## src/rtl/mixer_pkg.sv

```systemverilog
// Shared types and defaults for the mixer datapath and its downstream consumers.
package mixer_pkg;

  localparam int MIX_OUT_W     = 25;
  localparam int MIX_VOL_SHIFT = 7;

  typedef logic signed [MIX_OUT_W-1:0] sample_t;

  typedef enum logic [1:0] {
    IDLE,
    ACCUM,
    SCALE,
    DONE
  } mix_state_t;

endpackage

```

## src/rtl/voice_mixer_sat_scale.sv

```systemverilog
// Combinational gain post-processing: arithmetic shift of a product, then clamp to OUT_W.
module sat_scale #(
  parameter int IN_W  = 36,
  parameter int OUT_W = 25,
  parameter int SHIFT = 7
) (
  input  logic signed [IN_W-1:0]  prod,
  output logic signed [OUT_W-1:0] result
);

  localparam logic signed [IN_W-1:0] MAX_V = {{(IN_W-OUT_W+1){1'b0}}, {(OUT_W-1){1'b1}}};
  localparam logic signed [IN_W-1:0] MIN_V = {{(IN_W-OUT_W+1){1'b1}}, {(OUT_W-1){1'b0}}};

  logic signed [IN_W-1:0] scaled;

  always_comb begin
    scaled = prod >>> SHIFT;
    if (scaled > MAX_V)
      result = MAX_V[OUT_W-1:0];
    else if (scaled < MIN_V)
      result = MIN_V[OUT_W-1:0];
    else
      result = scaled[OUT_W-1:0];
  end

endmodule

```

## src/rtl/voice_mixer.sv

```systemverilog
// Polyphonic voice mixer: snapshots voices on a sample tick, sums active voices serially,
// applies master volume with saturation, and strobes out_valid for one cycle.
module voice_mixer
  import mixer_pkg::*;
#(
  parameter int NUM_VOICES = 8,
  parameter int VOICE_W    = 24,
  parameter int OUT_W      = MIX_OUT_W,
  parameter int VOL_SHIFT  = MIX_VOL_SHIFT
) (
  input  logic                          clk,
  input  logic                          reset,
  input  logic                          sample_tick,
  input  logic [NUM_VOICES*VOICE_W-1:0] voice_samples,
  input  logic [NUM_VOICES-1:0]         voice_active,
  input  logic [7:0]                    volume,
  output logic signed [OUT_W-1:0]       mixer_output,
  output logic                          out_valid,
  output logic                          busy,
  output logic                          overrun
);

  localparam int IDX_W  = $clog2(NUM_VOICES);
  localparam int ACC_W  = VOICE_W + IDX_W;
  localparam int PROD_W = ACC_W + 9;

  mix_state_t                    state;
  logic [NUM_VOICES*VOICE_W-1:0] snap_samples;
  logic [NUM_VOICES-1:0]         snap_active;
  logic [7:0]                    snap_vol;
  logic [IDX_W-1:0]              idx;
  logic signed [ACC_W-1:0]       acc;
  logic signed [PROD_W-1:0]      prod;
  logic signed [VOICE_W-1:0]     cur_voice;
  logic signed [OUT_W-1:0]       sat_out;

  assign cur_voice = snap_samples[idx*VOICE_W +: VOICE_W];
  assign busy      = (state != IDLE);

  sat_scale #(
    .IN_W  (PROD_W),
    .OUT_W (OUT_W),
    .SHIFT (VOL_SHIFT)
  ) u_sat_scale (
    .prod   (prod),
    .result (sat_out)
  );

  always_ff @(posedge clk) begin
    if (reset) begin
      state        <= IDLE;
      snap_samples <= '0;
      snap_active  <= '0;
      snap_vol     <= '0;
      idx          <= '0;
      acc          <= '0;
      prod         <= '0;
      mixer_output <= '0;
      out_valid    <= 1'b0;
      overrun      <= 1'b0;
    end else begin
      out_valid <= 1'b0;
      // A tick seen in any non-idle state, DONE included, is dropped and flagged.
      if (sample_tick && state != IDLE)
        overrun <= 1'b1;

      case (state)
        IDLE: begin
          if (sample_tick) begin
            snap_samples <= voice_samples;
            snap_active  <= voice_active;
            snap_vol     <= volume;
            acc          <= '0;
            idx          <= '0;
            state        <= ACCUM;
          end
        end
        ACCUM: begin
          if (snap_active[idx])
            acc <= acc + $signed({{(ACC_W-VOICE_W){cur_voice[VOICE_W-1]}}, cur_voice});
          idx <= idx + IDX_W'(1);
          if (idx == IDX_W'(NUM_VOICES-1))
            state <= SCALE;
        end
        SCALE: begin
          prod  <= acc * $signed({1'b0, snap_vol});
          state <= DONE;
        end
        DONE: begin
          mixer_output <= sat_out;
          out_valid    <= 1'b1;
          state        <= IDLE;
        end
        default: state <= IDLE;
      endcase
    end
  end

endmodule

```

## config.mk

```make
export PLATFORM = ihp-sg13g2
export DESIGN_NAME = voice_mixer
export DESIGN_NICKNAME = d
export VERILOG_FILES = /design/src/rtl/mixer_pkg.sv /design/src/rtl/voice_mixer_sat_scale.sv /design/src/rtl/voice_mixer.sv
export SDC_FILE = /design/constraint.sdc
export NUM_CORES = 1
export LEC_CHECK = 0
export ABC_AREA = 1
export BUFFER_PORTS_ARGS = -buffer_cell sg13g2_buf_2
export CORE_MARGIN = 20
export CORE_UTILIZATION = 47
export CTS_CLUSTER_DIAMETER = 80
export DETAILED_ROUTE_END_ITERATION = 8
export PLACE_DENSITY = 0.72
export SLEW_MARGIN = 20
export SYNTH_ARGS = -nofsm -noshare
export SYNTH_HDL_FRONTEND = slang
export SYNTH_HIERARCHICAL = 1
export SYNTH_SLANG_ARGS = --single-unit
```

## constraint.sdc

```tcl
create_clock -name clk -period 8.15 [get_ports clk]
set_clock_uncertainty 0.15 [all_clocks]
set_input_delay 0.4075 -clock clk [delete_from_list [all_inputs] [get_ports clk]]
set_output_delay 0.4075 -clock clk [all_outputs]
set_load 0.005 [all_outputs]
```

==> results.sh, run 1 <==
export IMPL_drv_fanout=0
export IMPL_finalInstanceArea_um2=48100
export IMPL_clk_latency_ns=0.27
export IMPL_antenna_cells=0
export IMPL_ir_worst_vdd_v=0.00335
export IMPL_final_max_slew_viol_count=0
export IMPL_cts_setup_buffers=0
export IMPL_rsz0062_at_grt="no"
export IMPL_cts_resized=0
export IMPL_firstDrtPassIters=4
export IMPL_crit_fanout=8
export IMPL_antenna_found_initial=0
export IMPL_h_tree_depth=3
export IMPL_die_h_um=339
export IMPL_r2r_cells=35
export IMPL_powerDensity_nw_per_um2=83.3
export IMPL_final_nets=4146
export IMPL_syn_avg_cell_area_um2=12.6
export IMPL_setup_violations_final=0
export IMPL_rrSetupSlack_ns=4.29
export IMPL_max_slew_margin_rel_pct=79.2
export IMPL_cp_end_kind="flip-flop"
export IMPL_initial_core_util_pct=47.8
export IMPL_min_path_type="reg2reg"
export IMPL_wl_metal4_mm=2.24
export IMPL_crit_path_start="snap_vol[2]"
export IMPL_path_class="reg2reg"
export IMPL_endpoint="prod[30]"
export IMPL_drive_gt1_share_pct=11.6
export IMPL_hold_start="overrun"
export IMPL_grt_pass1_wl_mm=131
export IMPL_leakage_nw=2690
export IMPL_cts_buffer_depth=3
export IMPL_reg2reg_from="snap_vol[2]"
export IMPL_critPathBufInv=2
export IMPL_ant_nets=0
export IMPL_path_delay_family="simple AND/OR/NAND/NOR gates"
export IMPL_drcViolationCount=0
export IMPL_grt_pass1_vias=21700
export IMPL_dpl_hpwl_mm=68.8
export IMPL_cts_root_buf="buf_16"
export IMPL_wl_per_cell_um=21.0
export IMPL_max_cap_violations=0
export IMPL_drt_first_iter_violations=878
export IMPL_critPathSlowestCell="dfrbpq_1"
export IMPL_wl_mm=82.9
export IMPL_grt_usage_pct=9.27
export IMPL_cp_start_kind="flip-flop"
export IMPL_hold_viol_final=0
export IMPL_route_metal3_wl_mm=39.5
export IMPL_post_route_min_period_ns=3.86
export IMPL_io_pins=239
export IMPL_path_clk_slew_ns=0.02
export IMPL_slowest_delay_ns=0.25
export IMPL_required_ns=8.15
export IMPL_placed_cell_area_um2=45800
export IMPL_cpMostUsedCell="nand2_2"
export IMPL_taps=0
export IMPL_syn_inst=3328
export IMPL_ys_warn_count=4
export IMPL_design_core_area_um2=88000
export IMPL_final_common_cell="o21ai_1"
export IMPL_wl_metal2_mm=41.1
export IMPL_fin_util_pct=54.6
export IMPL_netlist_area_um2=42100
export IMPL_die_area_um2=115000
export IMPL_via_per_inst=5.41
export IMPL_numCtsBuffers=48
export IMPL_ctsHoldBuffers=0
export IMPL_fill_cells=5234
export IMPL_reg2reg_to="prod[30]"
export IMPL_overflow=0
export IMPL_status="completed"
export IMPL_place_congestion=0.573
export IMPL_period_share_pct=47.4
export IMPL_max_freq_ghz=0.259
export IMPL_row_count=78
export IMPL_grt_max_degree=9
export IMPL_io_buffers=238
export IMPL_cts_tree="built"
export IMPL_chipWidth_um=339
export IMPL_highest_layer="Metal5"
export IMPL_vias=21300
export IMPL_area_growth_pct=14.3
export IMPL_final_cell_mix="o21ai_1, inv_1, a21oi_1"
export IMPL_fin_tns_setup_ns=0
export IMPL_worstPathArrival_ns=3.86
export IMPL_cp_depth=35
export IMPL_cts_sinks=295
export IMPL_tightest_slew_ns=0.522
[area by class of cell]
type	instances	area (um2)	area share [%]
Multi-Input combinational cell	2367	22800	47.4
Sequential cell	295	14500	30.1
Timing Repair Buffer	474	3870	8.05
Inverter	454	2530	5.27
Clock buffer	50	2270	4.72
Tie cell	295	2140	4.45
Clock inverter	6	41.7	0.0868
[per-layer routing]
metal,GRT usage (%),vias up
Metal2,21.2,9190
Metal5,0,-
Metal3,16.2,368
Metal1,-,11700
Metal4,0.0476,6
[how the worst min path moves through the flow]
stage | to | slack [ns] | cells past startpoint
2_1_floorplan | snap_samples[100] | 0.12 | 2
3_3_place_gp | snap_samples[113] | 0.13 | 2
3_5_place_dp | overrun | 0.13 | 2
4_1_cts | snap_samples[188] | 0.1 | 3
5_1_grt | snap_samples[131] | 0.10 | 3
6_report | overrun | 0.14 | 2
[report_power, final]
group / switching, W / internal, W
sequential: 0.0000487 / 0.00213
clock: 0.000455 / 0.000896
combinational: 0.000305 / 0.000164
total: 0.000809 / 0.00319
[metrics by stage]
step,hold slack (ns),power (W),instances,worst slack (ns)
detailed placement,0.128,0.00266,3885,4.35
global placement,0.129,0.00265,3885,4.40
finish,0.137,0.00400,3941,4.29
global route,0.105,0.00414,3941,3.88
CTS,0.0986,0.00401,3941,4.34
floorplan,0.119,0.00253,3622,4.96
[worst min-delay path, stage by stage (launching register included)]
cell      delay (ns)
dfrbpq_1        0.18
a21oi_1         0.05
nor2_1          0.03
[state kept, by name, indices dropped and copies added, names as in the netlist]
signal and flops:
state 2, snap_samples 192, snap_active 8, idx 3, prod 28, acc 27
overrun 1, snap_vol 8, out_valid 1, mixer_output 25
No activity file was read; power rests on OpenSTA's default activity.
==> run 2, diff against run 1 <==
--- a/config.mk
+++ b/config.mk
@@ -11,7 +11,7 @@
 export CORE_UTILIZATION = 47
 export CTS_CLUSTER_DIAMETER = 80
 export DETAILED_ROUTE_END_ITERATION = 8
-export PLACE_DENSITY = 0.72
+export PLACE_DENSITY = 0.75
 export SLEW_MARGIN = 20
 export SYNTH_ARGS = -nofsm -noshare
 export SYNTH_HDL_FRONTEND = slang
==> constraint.sdc (replaced) <==
create_clock -name clk -period 3.23 [get_ports clk]
set_clock_uncertainty 0.15 [all_clocks]
set_input_delay 0.1615 -clock clk [delete_from_list [all_inputs] [get_ports clk]]
set_output_delay 0.1615 -clock clk [all_outputs]
set_load 0.005 [all_outputs]
==> run 2 against run 1 <==
  * The run now ends with setup timing unresolved
  * Register-to-register slack got worse by 4.7 ns
  * Via count rose by 22%
  * First-iteration DRC count is 60% higher
  * Power increased to 2.6 times the previous value
  * Die area stayed put
  * Final area increased by 18%
  * Sequential power grew to 2.5 times the previous value
  * Core utilization is 9.8 points higher
  * Count of clock-buffer cells in the layout is 3 higher
  * Combinational power rose to 3.2 times the previous value
  * Critical path type unchanged
==> results.sh, run 2 (synthesized netlist as in run 1, its figures left out) <==
export IMPL_metal4_usage_pct=2.12
export IMPL_powerDensity_nw_per_um2=186
export IMPL_seq_area_um2=14500
export IMPL_overflow=0
export IMPL_ir_worst_vdd_v=0.0117
export IMPL_io_buffers=238
export IMPL_max_cap_violations=0
export IMPL_top_regs="snap_samples x192, prod x28, acc x27"
export IMPL_drv_fanout=0
export IMPL_reg2reg_to="acc[5]"
export IMPL_cts_sinks=295
export IMPL_h_tree_depth=3
export IMPL_cts_tree="built"
export IMPL_path_delay_family="buffers and inverters"
export IMPL_setup_violations_final=22
export IMPL_die_area_um2=115000
export IMPL_rsz0062_at_grt="yes"
export IMPL_reg2reg_from="idx[2]"
export IMPL_vias=26000
export IMPL_cts_root_buf="buf_16"
export IMPL_grt_pass1_vias=25400
export IMPL_crit_fanout=8
export IMPL_final_common_cell="buf_1"
export IMPL_post_route_min_period_ns=3.65
export IMPL_final_nets=4976
export IMPL_numCtsBuffers=49
export IMPL_period_share_pct=113
export IMPL_hold_viol_final=0
export IMPL_antenna_found_initial=1
export IMPL_r2r_cells=41
export IMPL_dpl_cell_count=4321
export IMPL_wl_per_cell_um=22.5
export IMPL_firstDrtPassIters=5
export IMPL_fin_util_pct=64.4
export IMPL_grt_use_metal2_pct=29.4
export IMPL_row_count=78
export IMPL_timing_hold_ws_ns=0.0167
export IMPL_design_core_area_um2=88000
export IMPL_final_cell_mix="buf_1, o21ai_1, inv_1"
export IMPL_grt_usage_pct=11.9
export IMPL_globalRoutemetal3Util_pct=17.4
export IMPL_drive_gt1_share_pct=12.2
export IMPL_critPathSlowestCell="dfrbpq_2"
export IMPL_status="finished with violations"
export IMPL_ant_nets=0
export IMPL_path_clk_slew_ns=0.03
export IMPL_cp_depth=41
export IMPL_grt_pass1_wl_mm=165
export IMPL_max_slew_margin_rel_pct=85.8
export IMPL_initial_core_util_pct=47.8
export IMPL_largest_register="snap_samples"
export IMPL_leakage_nw=2360
export IMPL_fin_ws_ns=-0.416
export IMPL_largest_reg_flops=192
export IMPL_io_pins=239
export IMPL_drcViolationCount=0
export IMPL_tightest_slew_ns=0.356
export IMPL_slowest_delay_ns=0.27
export IMPL_crit_path_start="idx[2]"
export IMPL_die_h_um=339
export IMPL_via_per_inst=5.45
export IMPL_cpMostUsedCell="buf_1"
export IMPL_cp_end_kind="flip-flop"
export IMPL_path_class="reg2reg"
export IMPL_fill_cells=4419
export IMPL_endpoint="acc[5]"
export IMPL_worstPathArrival_ns=3.63
export IMPL_chipWidth_um=339
export IMPL_dpl_hpwl_mm=72.9
export IMPL_finalNonFillerCells=4769
export IMPL_area_growth_pct=34.8
export IMPL_required_ns=3.22
export IMPL_top_usage_layer="Metal2"
export IMPL_drt_first_iter_violations=1407
export IMPL_place_congestion=0.577
export IMPL_final_max_slew_viol_count=0
export IMPL_cts_buffer_depth=3
export IMPL_multi_input_area_um2=22900
export IMPL_grt_max_degree=9
export IMPL_min_path_type="in2reg"
export IMPL_rrSetupSlack_ns=-0.42
export IMPL_critPathBufInv=27
export IMPL_antenna_cells=0
export IMPL_wl_mm=107
export IMPL_cp_start_kind="flip-flop"
export IMPL_max_freq_ghz=0.274
export IMPL_clk_latency_ns=0.27
export IMPL_taps=0
export IMPL_violations="setup timing"
run 2: cell count changes in the layout (fill, tap and decap cells not counted), moves of 17 or more:
cell,delta
dlygate4sd3_1,+209
buf_2,+42
nand2_2,+24
buf_8,+17
buf_1,+556
nand2_1,-24
run 2: worst min-delay path by stage:
| stage | from | endpoint | cells past startpoint |
|---|---|---|---|
| finish | volume[1] | snap_vol[1] | 3 |
| global route | volume[1] | snap_vol[1] | 3 |
| CTS | volume[1] | snap_vol[1] | 3 |
| global placement | overrun | overrun | 2 |
| floorplan | volume[6] | snap_vol[6] | 2 |
| detailed placement | overrun | overrun | 2 |
run 2: worst reg2reg max path, delay by kind of cell (launching register included):
| family | cells | stage delay [ns] |
|---|---|---|
| AOI/OAI and AO/OA | 8 | 0.71 |
| xor gates and xnor gates | 1 | 0.12 |
| buffers and inverters | 27 | 1.91 |
| DFF | 1 | 0.27 |
| and+or+nand+nor | 5 | 0.32 |
run 2: area by class of cell:
type                    instances  share of cell area (%)
multi-input cells            2367                    40.5
flip-flops and latches        295                    25.5
clock buffers                  53                    4.20
repair buffers               1303                    21.5
tie cells                     295                    3.78
inverters                     454                    4.47
clock inverters                 2                  0.0288
run 2: per-stage QoR:
stage               area (um2)  setup slack, ns  setup TNS [ns]  total power [W]
global placement         49200          -0.0820          -0.575          0.00675
floorplan                44200           0.0377               0          0.00639
CTS                      56600           -0.118          -0.911           0.0105
global route             56700           -0.656          -10.51           0.0109
finish                   56700           -0.416           -4.82           0.0106
detailed placement       49200           -0.186           -1.33          0.00679
run 2: per-layer routing:
layer   vias to the layer above  routed length (um)
Metal1                    13400                   -
Metal2                    11400               53900
Metal3                     1114               43400
Metal4                       30                9750
Metal5                        -                  74
run 2: power by group:
| group | switching, W | internal (W) | total [W] |
|---|---|---|---|
| combinational | 0.000895 | 0.000619 | 0.00151 |
| sequential | 0.000130 | 0.00538 | 0.00552 |
| clock | 0.00117 | 0.00237 | 0.00354 |
| total | 0.00220 | 0.00837 | 0.0106 |
run 2: what timing repair did:
| item | CTS | global route |
|---|---|---|
| endpoints found under the hold margin | 212 | 0 |
| gates resized for setup | 38 | 57 |
| hold buffers | 209 | 0 |
| pin swaps | 40 | 86 |
| setup buffers | 203 | 69 |
| setup endpoints to repair | 14 | 33 |
==> run 3, diff against run 2 <==
--- a/config.mk
+++ b/config.mk
@@ -6,9 +6,10 @@
 export NUM_CORES = 1
 export LEC_CHECK = 0
 export ABC_AREA = 1
-export BUFFER_PORTS_ARGS = -buffer_cell sg13g2_buf_2
+export BUFFER_PORTS_ARGS = -buffer_cell sg13g2_buf_1
 export CORE_MARGIN = 20
 export CORE_UTILIZATION = 47
+export CTS_BUF_LIST = sg13g2_buf_2
 export CTS_CLUSTER_DIAMETER = 80
 export DETAILED_ROUTE_END_ITERATION = 8
 export PLACE_DENSITY = 0.75
==> run 3 against run 2 <==
  * The flow still finishes with violations (setup timing)
  * Die area unchanged
  * Non-clock buffer count decreased by 72
  * Clock power fell by 67%
  * Core utilization fell by 3.0 points
  * Combinational power barely moved
  * Via count shrank 0.83%
  * Routed wire length is essentially flat
  * Critical path depth fell by 2
  * First-iteration DRC count is 19% higher
  * Setup slack better by 0.055 ns
  * Critical path type unchanged
  * Critical endpoint is now prod[33]
==> results.sh, run 3 (synthesized netlist as in run 1, its figures left out) <==
export IMPL_io_buffers=238
export IMPL_area_growth_pct=28.5
export IMPL_io_pins=239
export IMPL_die_h_um=339
export IMPL_cp_end_kind="flip-flop"
export IMPL_grt_pass1_vias=24600
export IMPL_crit_fanout=6
export IMPL_critPathBufInv=5
export IMPL_path_delay_family="simple AND/OR/NAND/NOR gates"
export IMPL_wl_mm=107
export IMPL_via_per_inst=5.49
export IMPL_largest_register="snap_samples"
export IMPL_wl_per_cell_um=22.8
export IMPL_final_max_slew_viol_count=0
export IMPL_dpl_hpwl_mm=72.9
export IMPL_firstDrtPassIters=5
export IMPL_hold_viol_final=0
export IMPL_die_area_um2=115000
export IMPL_chipWidth_um=339
export IMPL_final_cell_mix="buf_1, o21ai_1, inv_1"
export IMPL_slowest_delay_ns=0.24
export IMPL_path_class="reg2reg"
export IMPL_worstPathArrival_ns=3.81
export IMPL_cts_tree="built"
export IMPL_cts_sinks=295
export IMPL_status="finished with violations"
export IMPL_vias=25800
export IMPL_clk_latency_ns=0.52
export IMPL_antenna_found_initial=2
export IMPL_final_common_cell="buf_1"
export IMPL_max_cap_violations=0
export IMPL_violations="setup timing"
export IMPL_placed_cell_area_um2=48300
export IMPL_top_regs="snap_samples x192, prod x28, acc x27"
export IMPL_cp_start_kind="flip-flop"
export IMPL_leakage_nw=2410
export IMPL_rsz0062_at_grt="yes"
export IMPL_largest_reg_flops=192
export IMPL_antenna_cells=0
export IMPL_period_share_pct=111
export IMPL_grt_max_degree=9
export IMPL_place_congestion=0.575
export IMPL_taps=0
export IMPL_ant_nets=0
export IMPL_post_route_min_period_ns=3.59
export IMPL_fin_ws_ns=-0.360
export IMPL_drv_fanout=0
export IMPL_cts_root_buf="buf_2"
export IMPL_grt_usage_pct=11.4
export IMPL_design_core_area_um2=88000
export IMPL_required_ns=3.45
export IMPL_p_total_w=0.00810
export IMPL_grt_pass1_wl_mm=159
export IMPL_h_tree_depth=3
export IMPL_finalInstanceArea_um2=54000
export IMPL_numCtsBuffers=48
export IMPL_row_count=78
export IMPL_max_slew_margin_rel_pct=86.1
export IMPL_min_path_type="in2reg"
export IMPL_cts_buffer_depth=3
export IMPL_finalNonFillerCells=4698
export IMPL_fin_tns_setup_ns=-3.10
export IMPL_max_freq_ghz=0.279
export IMPL_critPathSlowestCell="dfrbpq_2"
export IMPL_drive_gt1_share_pct=7.15
export IMPL_setup_violations_final=12
export IMPL_ir_worst_vdd_v=0.00560
export IMPL_powerDensity_nw_per_um2=150
export IMPL_dpl_cell_count=4266
export IMPL_cpMostUsedCell="nand2_2"
export IMPL_final_nets=4903
export IMPL_tightest_slew_ns=0.349
export IMPL_overflow=0
export IMPL_drt_first_iter_violations=1679
export IMPL_path_clk_slew_ns=0.09
export IMPL_initial_core_util_pct=47.8
export IMPL_drcViolationCount=0
run 3: cell types whose count changed in the layout (fill, tap and decap cells not counted), sizes merged:
cell and change:
dlygate4sd3 +31, buf -107, inv +5
run 3: timing repair:
action / in CTS / in global routing
pin swaps: 24 / 50
hold endpoints to repair: 219 / 27
setup endpoints to repair: 11 / 28
resized for setup: 34 / 57
setup buffers: 131 / 60
hold buffers: 213 / 27
run 3: final timing paths:
path,start,to,slack (ns),cells after the start
worst max-delay path,acc[3],prod[33],-0.36,39
worst min-delay path,voice_samples[134],snap_samples[134],0.06,4
worst max register to register,acc[3],prod[33],-0.36,39
worst min register to register,overrun,overrun,0.15,2
run 3: metal layers:
| metal | wire length, um | part of all wire (%) | up-vias | track usage [%] |
|---|---|---|---|---|
| Metal1 | - | - | 13300 | - |
| Metal2 | 53600 | 50 | 11300 | 28.4 |
| Metal3 | 42500 | 40 | 1201 | 16.8 |
| Metal4 | 10900 | 10 | 26 | 1.87 |
| Metal5 | 160 | 0.15 | - | 0 |
run 3: metrics by stage:
| stage | hold WS (ns) | util [%] | worst slack (ns) |
|---|---|---|---|
| final | 0.0596 | 61.4 | -0.360 |
| after global routing | -0.00108 | 61.4 | -0.717 |
| after CTS | 0.000744 | 60.6 | -0.124 |
| after detailed placement | 0.131 | 54.9 | -0.159 |
| after global placement | 0.125 | 54.9 | -0.0712 |
| after floorplan | 0.111 | - | 0.0377 |
run 3: final cells by class:
cell class	instances	area, um2
repair buffers	1231	11500
clock inverters	7	56.2
flip-flops and latches	295	14500
fillers	4771	34000
clock buffers	49	445
tie cells	295	2140
inverters	454	2530
multi-input cells	2367	22900
run 3: report_power, final:
part	internal, W	switching, W
sequential	0.00530	0.000126
combinational	0.000604	0.000901
clock	0.000317	0.000853
total	0.00622	0.00188
run 3: tightest hold or removal path: stages:
cell and delay, ns:
dlygate4sd3_1 0.37, buf_1 0.07, inv_1 0.03, a21oi_1 0.06
